### src/rtl/ibex_wb_queue.sv
// ibex_wb_queue: multi-entry in-order writeback queue.
//
// Holds up to Depth in-flight instructions from ID/EX. LSU responses are
// matched in order to the oldest unresponded LOAD/STORE entry. Entries
// retire strictly in program order through a single RF write port, and
// ID read operands are checked against queued writes for stall/forward.
//
// Optional feature macro: WB_QUEUE_FWD_EN
//   defined   : done matches are forwarded to ID (when FwdEn is set)
//   undefined : no forwarding, any pending match stalls ID
//
// instr_type_wb_i uses the ibex_pkg::wb_instr_type_e encoding:
//   2'd0 LOAD, 2'd1 STORE, 2'd2 OTHER
//
// Ports:
//   clk_i, rst_i              clock, synchronous active-high reset
//   en_wb_i / ready_wb_o      issue handshake from ID/EX
//   instr_type_wb_i, pc_id_i, rf_we_id_i, rf_waddr_id_i, rf_wdata_id_i
//                             offered instruction
//   lsu_resp_valid_i, lsu_resp_err_i, lsu_rdata_i
//                             in-order LSU response
//   rf_raddr_a_i, rf_raddr_b_i
//                             ID read addresses
//   rf_we_wb_o, rf_waddr_wb_o, rf_wdata_wb_o
//                             RF write port (retiring head)
//   instr_done_wb_o, pc_wb_o, resp_err_wb_o
//                             retirement status / head PC
//   outstanding_load_wb_o, outstanding_store_wb_o
//                             memory ops awaiting response
//   stall_a_o, stall_b_o, fwd_a_o, fwd_b_o, fwd_data_a_o, fwd_data_b_o
//                             operand hazard / forwarding
module ibex_wb_queue #(
  parameter int unsigned Depth = 2,
  parameter bit          FwdEn = 1'b1
) (
  input  logic        clk_i,
  input  logic        rst_i,
  input  logic        en_wb_i,
  input  logic [1:0]  instr_type_wb_i,
  input  logic [31:0] pc_id_i,
  input  logic        rf_we_id_i,
  input  logic [4:0]  rf_waddr_id_i,
  input  logic [31:0] rf_wdata_id_i,
  input  logic        lsu_resp_valid_i,
  input  logic        lsu_resp_err_i,
  input  logic [31:0] lsu_rdata_i,
  input  logic [4:0]  rf_raddr_a_i,
  input  logic [4:0]  rf_raddr_b_i,
  output logic        ready_wb_o,
  output logic        rf_we_wb_o,
  output logic [4:0]  rf_waddr_wb_o,
  output logic [31:0] rf_wdata_wb_o,
  output logic        instr_done_wb_o,
  output logic [31:0] pc_wb_o,
  output logic        resp_err_wb_o,
  output logic        outstanding_load_wb_o,
  output logic        outstanding_store_wb_o,
  output logic        stall_a_o,
  output logic        stall_b_o,
  output logic        fwd_a_o,
  output logic        fwd_b_o,
  output logic [31:0] fwd_data_a_o,
  output logic [31:0] fwd_data_b_o
);

  localparam int unsigned PtrW = (Depth > 1) ? $clog2(Depth) : 1;
  localparam int unsigned CntW = $clog2(Depth + 1);

  localparam logic [1:0] WB_INSTR_LOAD  = 2'd0;
  localparam logic [1:0] WB_INSTR_STORE = 2'd1;

  logic [Depth-1:0] valid_q, we_q, done_q, err_q;
  logic [1:0]       type_q  [Depth];
  logic [4:0]       waddr_q [Depth];
  logic [31:0]      wdata_q [Depth];
  logic [31:0]      pc_q    [Depth];

  logic [PtrW-1:0]  head_q, tail_q, resp_ptr;
  logic [CntW-1:0]  count_q;
  logic             resp_found, retire, push, push_is_mem;
  logic             hit_a, hit_b;

  // Wrap at Depth-1 so non-power-of-two depths work.
  function automatic logic [PtrW-1:0] ptr_inc(input logic [PtrW-1:0] p);
    if (p == PtrW'(Depth - 1)) return '0;
    return p + PtrW'(1);
  endfunction

  assign retire      = valid_q[head_q] & done_q[head_q] & ~rst_i;
  assign ready_wb_o  = (count_q < CntW'(Depth)) | retire;
  assign push        = en_wb_i & ready_wb_o;
  assign push_is_mem = (instr_type_wb_i == WB_INSTR_LOAD) |
                       (instr_type_wb_i == WB_INSTR_STORE);

  assign rf_we_wb_o      = retire & we_q[head_q] & ~err_q[head_q];
  assign rf_waddr_wb_o   = retire ? waddr_q[head_q] : 5'd0;
  assign rf_wdata_wb_o   = retire ? wdata_q[head_q] : 32'd0;
  assign instr_done_wb_o = retire;
  assign resp_err_wb_o   = retire & err_q[head_q];
  assign pc_wb_o         = valid_q[head_q] ? pc_q[head_q] : 32'd0;

  // Response pointer: oldest valid memory entry still waiting, walking in
  // age order from the head. Responses complete in order, so this is the
  // entry the next LSU response belongs to.
  always_comb begin
    logic [PtrW-1:0] idx;
    resp_found             = 1'b0;
    resp_ptr               = head_q;
    outstanding_load_wb_o  = 1'b0;
    outstanding_store_wb_o = 1'b0;
    idx                    = head_q;
    for (int i = 0; i < int'(Depth); i++) begin
      if (valid_q[idx] && !done_q[idx]) begin
        if (type_q[idx] == WB_INSTR_LOAD)  outstanding_load_wb_o  = 1'b1;
        if (type_q[idx] == WB_INSTR_STORE) outstanding_store_wb_o = 1'b1;
        if (!resp_found && (type_q[idx] == WB_INSTR_LOAD ||
                            type_q[idx] == WB_INSTR_STORE)) begin
          resp_found = 1'b1;
          resp_ptr   = idx;
        end
      end
      idx = ptr_inc(idx);
    end
  end

`ifdef WB_QUEUE_FWD_EN
  logic        hit_done_a, hit_done_b;
  logic [31:0] hit_data_a, hit_data_b;
`endif

  // Hazard scan in age order; a later (younger) match overrides an older one.
  always_comb begin
    logic [PtrW-1:0] idx;
    hit_a = 1'b0;
    hit_b = 1'b0;
`ifdef WB_QUEUE_FWD_EN
    hit_done_a = 1'b0;
    hit_done_b = 1'b0;
    hit_data_a = 32'd0;
    hit_data_b = 32'd0;
`endif
    idx = head_q;
    for (int i = 0; i < int'(Depth); i++) begin
      if (valid_q[idx] && we_q[idx]) begin
        if (rf_raddr_a_i != 5'd0 && waddr_q[idx] == rf_raddr_a_i) begin
          hit_a = 1'b1;
`ifdef WB_QUEUE_FWD_EN
          hit_done_a = done_q[idx];
          hit_data_a = wdata_q[idx];
`endif
        end
        if (rf_raddr_b_i != 5'd0 && waddr_q[idx] == rf_raddr_b_i) begin
          hit_b = 1'b1;
`ifdef WB_QUEUE_FWD_EN
          hit_done_b = done_q[idx];
          hit_data_b = wdata_q[idx];
`endif
        end
      end
      idx = ptr_inc(idx);
    end
  end

`ifdef WB_QUEUE_FWD_EN
  assign fwd_a_o      = hit_a & hit_done_a & FwdEn;
  assign fwd_b_o      = hit_b & hit_done_b & FwdEn;
  assign stall_a_o    = hit_a & ~fwd_a_o;
  assign stall_b_o    = hit_b & ~fwd_b_o;
  assign fwd_data_a_o = fwd_a_o ? hit_data_a : 32'd0;
  assign fwd_data_b_o = fwd_b_o ? hit_data_b : 32'd0;
`else
  assign fwd_a_o      = 1'b0;
  assign fwd_b_o      = 1'b0;
  assign stall_a_o    = hit_a;
  assign stall_b_o    = hit_b;
  assign fwd_data_a_o = 32'd0;
  assign fwd_data_b_o = 32'd0;
`endif

  always_ff @(posedge clk_i) begin
    if (rst_i) begin
      valid_q <= '0;
      done_q  <= '0;
      err_q   <= '0;
      head_q  <= '0;
      tail_q  <= '0;
      count_q <= '0;
    end else begin
      if (lsu_resp_valid_i && resp_found) begin
        done_q[resp_ptr] <= 1'b1;
        err_q[resp_ptr]  <= lsu_resp_err_i;
        if (type_q[resp_ptr] == WB_INSTR_LOAD) wdata_q[resp_ptr] <= lsu_rdata_i;
      end
      if (retire) begin
        valid_q[head_q] <= 1'b0;
        head_q          <= ptr_inc(head_q);
      end
      // When full, tail == head and the push overrides the retire clear.
      if (push) begin
        valid_q[tail_q] <= 1'b1;
        type_q[tail_q]  <= instr_type_wb_i;
        we_q[tail_q]    <= rf_we_id_i | (instr_type_wb_i == WB_INSTR_LOAD);
        waddr_q[tail_q] <= rf_waddr_id_i;
        wdata_q[tail_q] <= rf_wdata_id_i;
        pc_q[tail_q]    <= pc_id_i;
        done_q[tail_q]  <= ~push_is_mem;
        err_q[tail_q]   <= 1'b0;
        tail_q          <= ptr_inc(tail_q);
      end
      if (push && !retire)      count_q <= count_q + CntW'(1);
      else if (!push && retire) count_q <= count_q - CntW'(1);
    end
  end

endmodule

### config.mk
export PLATFORM = ihp-sg13g2
export DESIGN_NAME = ibex_wb_queue
export DESIGN_NICKNAME = d
export VERILOG_FILES = /design/src/rtl/ibex_wb_queue.sv
export SDC_FILE = /design/constraint.sdc
export NUM_CORES = 1
export LEC_CHECK = 0
export BUFFER_PORTS_ARGS = -buffer_cell sg13g2_buf_2
export CAP_MARGIN = 15
export CELL_PAD_IN_SITES_DETAIL_PLACEMENT = 0
export CELL_PAD_IN_SITES_GLOBAL_PLACEMENT = 1
export CORE_MARGIN = 30
export CORE_UTILIZATION = 39
export DETAILED_ROUTE_END_ITERATION = 6
export PLACE_DENSITY = 0.76
export SLEW_MARGIN = 20
export SYNTH_ARGS = -nofsm -noshare
export SYNTH_HDL_FRONTEND = slang
export SYNTH_SLANG_ARGS = --single-unit
### constraint.sdc
create_clock -name clk_i -period 1.4 [get_ports clk_i]
set_input_delay 0.28 -clock clk_i [delete_from_list [all_inputs] [get_ports clk_i]]
set_output_delay 0.28 -clock clk_i [all_outputs]
set_load 0.05 [all_outputs]
==> results.json, run 1 <==
{
  "status": "finished, violations left",
  "violations": "max-fanout violations, negative setup slack",
  "cts_hold_buf": 0,
  "rows": 53,
  "power.leakage_nw": 1250,
  "cts_buffers": 49,
  "layout-drive-gt1-share_pct": 37.9,
  "timing.final.ws_setup_ns": -0.446,
  "hpwl_um": 33000,
  "clk_latency_ns": 0.38,
  "cp_common_cell": "buf_8",
  "routabilityCongestion": 0.565,
  "cp_slowest_cell": "dfrbpq_2",
  "synth_area_leaders": "dfrbpq_1, mux2_1, a21oi_1, a22oi_1, buf_1",
  "cts-root-buf": "buf_8",
  "cp_max_fo": 6,
  "grt_overflow": 0,
  "ioPinCount": 262,
  "post-place-cells": 1372,
  "area_growth_pct": 58.6,
  "cp-end-kind": "output pin",
  "final_area_um2": 25800,
  "p_sw_mw": 4.09,
  "final_antenna_net_count": 0,
  "layout_min_cycle_time_ns": 1.85,
  "power.density_nw_per_um2": 689,
  "arrival_ns": 1.57,
  "post-route-period-util_pct": 132,
  "timing.slew.headroom_pct": 90.2,
  "synth_top_cell_by_area": "dfrbpq_1",
  "muxShareOfSynthArea_pct": 12.5,
  "final_max_slew_viol_count": 0,
  "tns_ns": -56.15,
  "drt_pass1_iterations": 4,
  "h-tree-depth": 5,
  "p_comb_share_pct": 23.9,
  "finalPower_mw": 17.8,
  "yosys_most_used_dff": "dfrbpq_1",
  "place_area_um2": 19700,
  "ff_latch_area_um2": 7600,
  "pre_cts_ws_ns": -0.308,
  "ys_types": 33,
  "grt_pass1_wl_um": 61000,
  "nFillCells": 1913,
  "fp.dieH_um": 264,
  "grt_setup_unrepaired": "yes",
  "finalNonFillerCells": 1477,
  "cp-start-kind": "register",
  "viasPerCell": 5.30,
  "clkPwrFrac_pct": 27.9,
  "grt_max_degree": 17,
  "synth_seq_area_share_pct": 46.7,
  "crit_chain": "buf_8 > mux2_1 > buf_1 > xor2_1 > nor4_2 > nand3_1 > a22oi_1 > buf_8",
  "num_tap_cells": 0,
  "sw_frac_of_total_pct": 23.0,
  "synthCells": 944,
  "cts_tree": "done",
  "hold_path_class": "in -> reg",
  "core_um2": 40900,
  "yosys_warnings": 1,
  "nets": 1592,
  "drc_errors": 0,
  "path_buf_inv": 3,
  "setup-violations-final": 228,
  "dieArea_um2": 69800,
  "routedWlPerCell_um": 29.7,
  "synth_commonest_cells": "dfrbpq_1, a21oi_1, mux2_1",
  "clock.fmax_mhz": 542,
  "cp.required_ns": 1.12,
  "drt_iter0_drc": 348,
  "ys_ff_latch": 155,
  "port_buffers": 195,
  "vias": 7828,
  "hold_ws_ns": 0.0926,
  "fp.dieW_um": 264,
  "p_int_mw": 13.7,
  "synth_comb_area_leader": "simple AND/OR/NAND/NOR gates",
  "syn_area_um2": 16300,
  "fin_worst_skew_ns": 0.0126,
  "worstMarginPinSlew_ns": 0.246,
  "crit_type": "reg -> out",
  "slowest_delay_ns": 0.19,
  "multi_input_area_um2": 7340,
  "synth-compound-area-share_pct": 12.3,
  "grt_pass1_vias": 8280,
  "drv_fanout": 1,
  "drt_wl_total_um": 43800,
  "antenna_found_initial": 0,
  "fin_util_pct": 63.2,
  "synth_simple_gate_area_share_pct": 13.7,
  "initial_core_util_pct": 39.8,
  "synth_top_area_share_pct": 46.7,
  "clock_path_buffers": 3,
  "syn_avg_cell_area_um2": 17.2,
  "final_hold_viol_count": 0,
  "cts.sinks": 155,
  "drv_cap": 0,
  "grtUsageTotal_pct": 7.75,
  "cts.clk_slew.worst_paths_ns": 0.03,
  "peakVddDrop_mv": 15.3,
  "diodes": 0,
  "seqPwrFrac_pct": 48.2,
  "crit_family": "simple AND/OR/NAND/NOR gates",
  "yosysMostFrequentCell": "dfrbpq_1",
  "synth_xor_area_share_pct": 1.87
}
-- worst reg2reg max path, stage delays in order, from the launching register on --
cell      delay, ns
dfrbpq_2       0.20
buf_8          0.08
buf_16         0.07
buf_16         0.06
nor2b_2        0.12
buf_2          0.10
a221oi_1       0.08
buf_1          0.10
buf_1          0.08
nor4_2         0.21
buf_2          0.16
buf_16         0.10
buf_16         0.09
mux2_1         0.16
-- power groups by stage --
stage               Combinational, mW  Clock (mW)  Sequential (mW)
floorplan                        2.38           0             8.40
global placement                 3.10           0             8.54
detailed placement               3.14           0             8.58
CTS                              3.80        5.01             8.56
global route                     4.56        5.24             8.69
finish                           4.25        4.97             8.58
-- per-layer routing --
layer / vias up / share of wire, % / wire length, µm / GRT usage (%)
Metal1: 4123 / - / - / -
Metal4: 2 / 1.9 / 820 / 0
Metal5: - / 0.0046 / 2 / 0
Metal2: 3571 / 55 / 24100 / 19.0
Metal3: 132 / 43 / 18900 / 12.6
-- final cells by class --
type	instances	share of cell area, %
inverters	43	1.02
clock buffers	50	5.86
tie cells	221	6.21
flip-flops and latches	155	29.4
clock inverters	5	0.105
repair buffers	398	28.9
multi-input cells	605	28.4
-- cells in the final DEF, fill, tap and decap left out, types with 10 or more instances in the layout --
master    netlist  final
buf_8          16    155
nand3_1        11     11
a21oi_1       132     50
xor2_1         13     13
buf_2           9    140
dfrbpq_1      155    153
tiehi           1    155
and2_1         69     68
inv_1          42     44
a22oi_1        61     61
a21oi_2         0     82
nand2_1        68     65
tielo           1     66
buf_1          91     70
nor2b_2         3     10
buf_16         13     76
nor2_2          1     69
mux2_1        109    106
-- cells by family (layout without fill, tap and decap cells) --
group / Yosys count / after routing
muxes: 112 / 112
other: 2 / 221
AOI/OAI and AO/OA: 205 / 205
and+or+nand+nor: 267 / 267
xor gates and xnor gates: 21 / 21
buffers and inverters: 182 / 496
DFF: 155 / 155
-- flip-flops by register name, summed over array words and instances, names as in the netlist, named ones only --
register	count
count_q	2
done_q	2
err_q	2
head_q	1
pc_q	64
tail_q	1
type_q	4
valid_q	2
waddr_q	10
wdata_q	64
we_q	2
-- what timing repair did --
action / 4_1_cts / 5_1_grt
gates resized for setup: 328 / 188
endpoints found under the setup margin: 222 / 228
setup buffers: 24 / 32
pin swaps: 28 / 109
-- worst paths after layout --
path	startpoint	endpoint	cells after the start	slack, ns
max	register	stall_a_o	8	-0.45
min reg2reg	wdata_q[1][21]	wdata_q[1][21]	2	0.28
min	rf_wdata_id_i[16]	wdata_q[1][16]	3	0.09
max reg2reg	head_q	pc_q[0][20]	13	-0.32
Note: power is estimated with default switching activity, not from simulation.
==> run 2: changes to the inputs <==
--- a/config.mk
+++ b/config.mk
@@ -10,9 +10,9 @@
 export CELL_PAD_IN_SITES_DETAIL_PLACEMENT = 0
 export CELL_PAD_IN_SITES_GLOBAL_PLACEMENT = 1
 export CORE_MARGIN = 30
-export CORE_UTILIZATION = 39
+export CORE_UTILIZATION = 43
 export DETAILED_ROUTE_END_ITERATION = 6
-export PLACE_DENSITY = 0.76
+export PLACE_DENSITY = 0.8
 export SLEW_MARGIN = 20
 export SYNTH_ARGS = -nofsm -noshare
 export SYNTH_HDL_FRONTEND = slang
==> constraint.sdc (replaced) <==
create_clock -name clk_i -period 1.7 [get_ports clk_i]
set_input_delay 0.34 -clock clk_i [delete_from_list [all_inputs] [get_ports clk_i]]
set_output_delay 0.34 -clock clk_i [all_outputs]
set_load 0.05 [all_outputs]
==> run 2 against run 1 <==
  * The run still ends with max-fanout violations, negative setup slack unresolved
  * Critical endpoint is now outstanding_store_wb_o
  * Count of clock-buffer cells in the layout shrank 1
  * Sequential share of layout area increased by 3.5 points
  * Flip-flop and latch count is the same
  * Combinational power down 30%
  * Highest routed layer is now Metal4
  * Wire length shrank 6.8%
  * Total power fell by 21%
  * Utilization decreased by 1.4 points
==> results.json, run 2 (synthesis results as in run 1) <==
{
  "timing.final.ws_setup_ns": -0.183,
  "clock.fmax_mhz": 531,
  "sw_frac_of_total_pct": 22.6,
  "core_um2": 37400,
  "violations": "max-fanout violations, negative setup slack",
  "post-place-cells": 1333,
  "slowest_delay_ns": 0.20,
  "power.density_nw_per_um2": 611,
  "whs_path_depth": 3,
  "fp.dieW_um": 255,
  "top_regs": "pc_q: 64 flops, wdata_q: 64 flops, waddr_q: 10 flops",
  "final_hold_viol_count": 0,
  "hold_ws_ns": 0.148,
  "cp_common_cell": "buf_4",
  "reg2regPathDepth": 10,
  "cp-end-kind": "output pin",
  "dieArea_um2": 64800,
  "tns_ns": -2.19,
  "cp_max_fo": 3,
  "grt_overflow": 0,
  "hpwl_um": 31900,
  "hold_path_class": "in -> reg",
  "worstMarginPinSlew_ns": 0.391,
  "crit_type": "reg -> out",
  "grt_pass1_vias": 8027,
  "nFillCells": 1909,
  "h-tree-depth": 5,
  "timing.slew.headroom_pct": 84.4,
  "power.leakage_nw": 1110,
  "post-route-period-util_pct": 111,
  "clk_latency_ns": 0.38,
  "rows": 51,
  "drc_errors": 0,
  "fin_worst_skew_ns": 0.00915,
  "final_antenna_net_count": 0,
  "crit_chain": "buf_2 > nand2b_1 > a221oi_1 > buf_4 > a21oi_2 > o21ai_1 > buf_4",
  "cts_buffers": 49,
  "final_cell_mix": "buf_2, tiehi, dfrbpq_1, buf_8, a21oi_1",
  "cts.clk_slew.worst_paths_ns": 0.03,
  "cts-root-buf": "buf_8",
  "grt_setup_unrepaired": "yes",
  "cp.required_ns": 1.36,
  "cp-start-kind": "register",
  "viasPerCell": 5.21,
  "antenna_found_initial": 0,
  "place_area_um2": 18800,
  "p_sw_mw": 3.18,
  "finalNonFillerCells": 1444,
  "grt_max_degree": 17,
  "diodes": 0,
  "layout-drive-gt1-share_pct": 30.9,
  "p_int_mw": 10.9,
  "p_comb_share_pct": 21.1,
  "port_buffers": 195,
  "drv_cap": 0,
  "routabilityCongestion": 0.558,
  "grtUsageTotal_pct": 7.99,
  "final_max_slew_viol_count": 0,
  "drt_wl_total_um": 40800,
  "grt_pass1_wl_um": 58700,
  "initial_core_util_pct": 43.5,
  "clkPwrFrac_pct": 28.9,
  "cts.sinks": 155,
  "hold_start": "rf_wdata_id_i[8]",
  "cts_hold_buf": 0,
  "crit_start": "head_q",
  "pre_cts_ws_ns": 0.0298,
  "drv_fanout": 1,
  "cts_tree": "done",
  "area_growth_pct": 41.8,
  "peakVddDrop_mv": 12.5,
  "seqPwrFrac_pct": 50.0,
  "arrival_ns": 1.54,
  "clock_path_buffers": 3,
  "num_tap_cells": 0,
  "final_common_cell": "buf_2",
  "vias": 7518,
  "routedWlPerCell_um": 28.3,
  "setup-violations-final": 42,
  "drt_pass1_iterations": 4,
  "layout_min_cycle_time_ns": 1.88,
  "cp_slowest_cell": "dfrbpq_2",
  "nets": 1560,
  "fp.dieH_um": 255,
  "drt_iter0_drc": 365,
  "status": "finished, violations left",
  "ioPinCount": 262,
  "reg2reg_from": "head_q",
  "final_area_um2": 23100
}
## run 2: power groups by stage
stage          Combinational (mW)  Clock [mW]  Sequential [mW]
3_5_place_dp                 2.39           0             7.08
4_1_cts                      2.56        4.11             7.04
3_3_place_gp                 2.36           0             7.04
2_1_floorplan                1.96           0             6.91
6_report                     2.97        4.08             7.04
5_1_grt                      3.22        4.30             7.14
## run 2: per-layer routing
layer   GRT usage, %  part of all wire, %  wire length (µm)
Metal5             0                    0                 0
Metal4       0.00663                  1.8               738
Metal3          12.6                   42             17300
Metal2          20.2                   56             22800
## run 2: what timing repair did
item	CTS	global route
endpoints found under the setup margin	77	175
setup buffers	21	39
gates resized for setup	153	232
pin swaps	21	40
## run 2: layout make-up
cell class	count	area (µm²)	area share [%]
Clock inverter	5	27.2	0.118
Clock buffer	49	1500	6.52
Multi-Input combinational cell	605	6890	29.9
Timing Repair Buffer	366	5200	22.5
Tie cell	221	1600	6.95
Sequential cell	155	7600	32.9
Inverter	43	243	1.05
## run 2: path summary, 6_finish.rpt
check,slack [ns],endpoint
max,-0.18,outstanding_store_wb_o
min,0.15,wdata_q[0][8]
max reg2reg,0.05,wdata_q[0][31]
min reg2reg,0.29,wdata_q[1][28]
## run 2: worst max-delay path: cells and delay by family (launching register included)
family          cells  cell delay (ns)
compound gates      3             0.45
buf+inv             3             0.42
flops               1             0.20
simple gates        1             0.11
## run 2: through the flow
step	utilization (%)	power, mW
after floorplan	-	8.87
after global placement	50.2	9.40
after detailed placement	50.2	9.47
after CTS	57.1	13.7
after global routing	61.7	14.7
final	61.7	14.1
==> run 3: changes to the inputs <==
--- a/config.mk
+++ b/config.mk
@@ -12,7 +12,7 @@
 export CORE_MARGIN = 30
 export CORE_UTILIZATION = 43
 export DETAILED_ROUTE_END_ITERATION = 6
-export PLACE_DENSITY = 0.8
+export PLACE_DENSITY_LB_ADDON = 0.1
 export SLEW_MARGIN = 20
 export SYNTH_ARGS = -nofsm -noshare
 export SYNTH_HDL_FRONTEND = slang
==> run 3 against run 2 <==
  * The flow still finishes with violations (max-fanout violations, negative setup slack)
  * Total power shrank 1.9%
  * Clock skew shrank 0.0047 ns
  * Count of clock-buffer cells in the layout is the same
  * Register-to-register slack gained 0.03 ns
  * Worst hold slack gained 0.0062 ns
  * Fmax grew 1.4%
  * Global-route usage grew 0.11 points
  * Final cell count shrank 2.6%
  * Critical endpoint is now stall_a_o
  * Wire length is essentially flat
  * Worst setup slack gained 0.026 ns
==> results.json, run 3 (synthesis results as in run 1) <==
{
  "core_um2": 37400,
  "clk_latency_ns": 0.37,
  "grt_pass1_vias": 8031,
  "fin_worst_skew_ns": 0.00449,
  "clock_path_buffers": 3,
  "area_growth_pct": 33.9,
  "clock.fmax_mhz": 539,
  "cts.sinks": 155,
  "drt_pass1_iterations": 4,
  "drt_wl_total_um": 40900,
  "cp.required_ns": 1.36,
  "layout_min_cycle_time_ns": 1.86,
  "peakVddDrop_mv": 15.6,
  "crit_type": "reg -> out",
  "hpwl_um": 32500,
  "fp.dieH_um": 255,
  "dr_wl_metal4_um": 625,
  "status": "finished, violations left",
  "fp.dieW_um": 255,
  "final_common_cell": "buf_2",
  "layout-drive-gt1-share_pct": 27.0,
  "ff_latch_area_um2": 7600,
  "multi_input_area_um2": 6740,
  "cp-end-kind": "output pin",
  "nFillCells": 2072,
  "fin_util_pct": 58.3,
  "top_regs": "pc_q: 64 flops, wdata_q: 64 flops, waddr_q: 10 flops",
  "drc_errors": 0,
  "grt_overflow": 0,
  "final_max_slew_viol_count": 0,
  "cp_max_fo": 6,
  "routedWlPerCell_um": 29.0,
  "cp-start-kind": "register",
  "rows": 51,
  "setup-violations-final": 41,
  "cts.clk_slew.worst_paths_ns": 0.03,
  "drt-metal2-wl_um": 21800,
  "dieArea_um2": 64800,
  "power.density_nw_per_um2": 635,
  "hold_path_class": "in -> reg",
  "dr_wl_metal3_um": 18500,
  "num_tap_cells": 0,
  "grtUsageTotal_pct": 8.10,
  "worstMarginPinSlew_ns": 0.379,
  "ioPinCount": 262,
  "grt_max_degree": 17,
  "timing.slew.headroom_pct": 84.9,
  "violations": "max-fanout violations, negative setup slack",
  "drt_iter0_drc": 312,
  "drv_cap": 0,
  "cts_hold_buf": 0,
  "initial_core_util_pct": 43.5,
  "final_hold_viol_count": 0,
  "viasPerCell": 5.30,
  "cts_buffers": 49,
  "nets": 1523,
  "diodes": 0,
  "tns_ns": -1.65,
  "power.leakage_nw": 1130,
  "drv_fanout": 1,
  "pre_cts_ws_ns": -0.0471,
  "grt_pass1_wl_um": 59000,
  "port_buffers": 195,
  "h-tree-depth": 5,
  "grt_setup_unrepaired": "yes",
  "cts-root-buf": "buf_8",
  "cts_tree": "done",
  "final_cell_mix": "buf_2, tiehi, dfrbpq_1, a21oi_1, mux2_1",
  "routabilityCongestion": 0.560,
  "vias": 7459,
  "final_antenna_net_count": 0,
  "timing.final.ws_setup_ns": -0.157,
  "maxUsedRoutingLayer": "Metal4",
  "arrival_ns": 1.52,
  "antenna_found_initial": 0,
  "post-route-period-util_pct": 109
}
## run 3: cell type report
| type | count | area share [%] |
|---|---|---|
| Inverter | 43 | 1.12 |
| Multi-Input combinational cell | 605 | 30.9 |
| Clock inverter | 5 | 0.125 |
| Sequential cell | 155 | 34.9 |
| Clock buffer | 49 | 6.91 |
| Timing Repair Buffer | 329 | 18.7 |
| Tie cell | 221 | 7.36 |
## run 3: critical path, cell delays in order (launching register included)
cell and delay (ns):
dfrbpq_2 0.21, buf_8 0.09, mux2_2 0.19, buf_2 0.10, xor2_1 0.11, nor4_2 0.10
nand3_1 0.10, a22oi_1 0.13, buf_8 0.12
## run 3: final timing paths
check / from / to / slack (ns) / cells after the start
min reg2reg: wdata_q[1][30] / wdata_q[1][30] / 0.29 / 2
max: register / stall_a_o / -0.16 / 8
max reg2reg: head_q / pc_q[1][20] / 0.08 / 11
min: rf_wdata_id_i[19] / wdata_q[0][19] / 0.15 / 3
## run 3: through the flow
step                      area (µm²)  hold WS, ns  instances  total power [mW]
after floorplan                17900        0.270       1163              8.87
after global routing           21800        0.121       1407              14.4
after global placement         18900        0.280       1327              9.45
after detailed placement       18900        0.284       1329              9.50
final                          21800        0.154       1407              13.8
after CTS                      21300        0.127       1395              13.7
## run 3: layer usage
metal,vias up,global-route usage (%)
Metal2,3375,19.5
Metal3,107,13.5
Metal4,0,0.0265
Metal5,-,0
Metal1,3977,-
## run 3: what timing repair did
item | CTS | global route
setup buffers | 12 | 14
pin swaps | 8 | 15
gates resized for setup | 141 | 76
setup endpoints to repair | 79 | 92
## run 3: power breakdown
part           switching (mW)  total (mW)  internal [mW]
sequential              0.432        7.03           6.59
combinational            1.40        2.72           1.33
clock                    1.28        4.08           2.80
total                    3.11        13.8           10.7
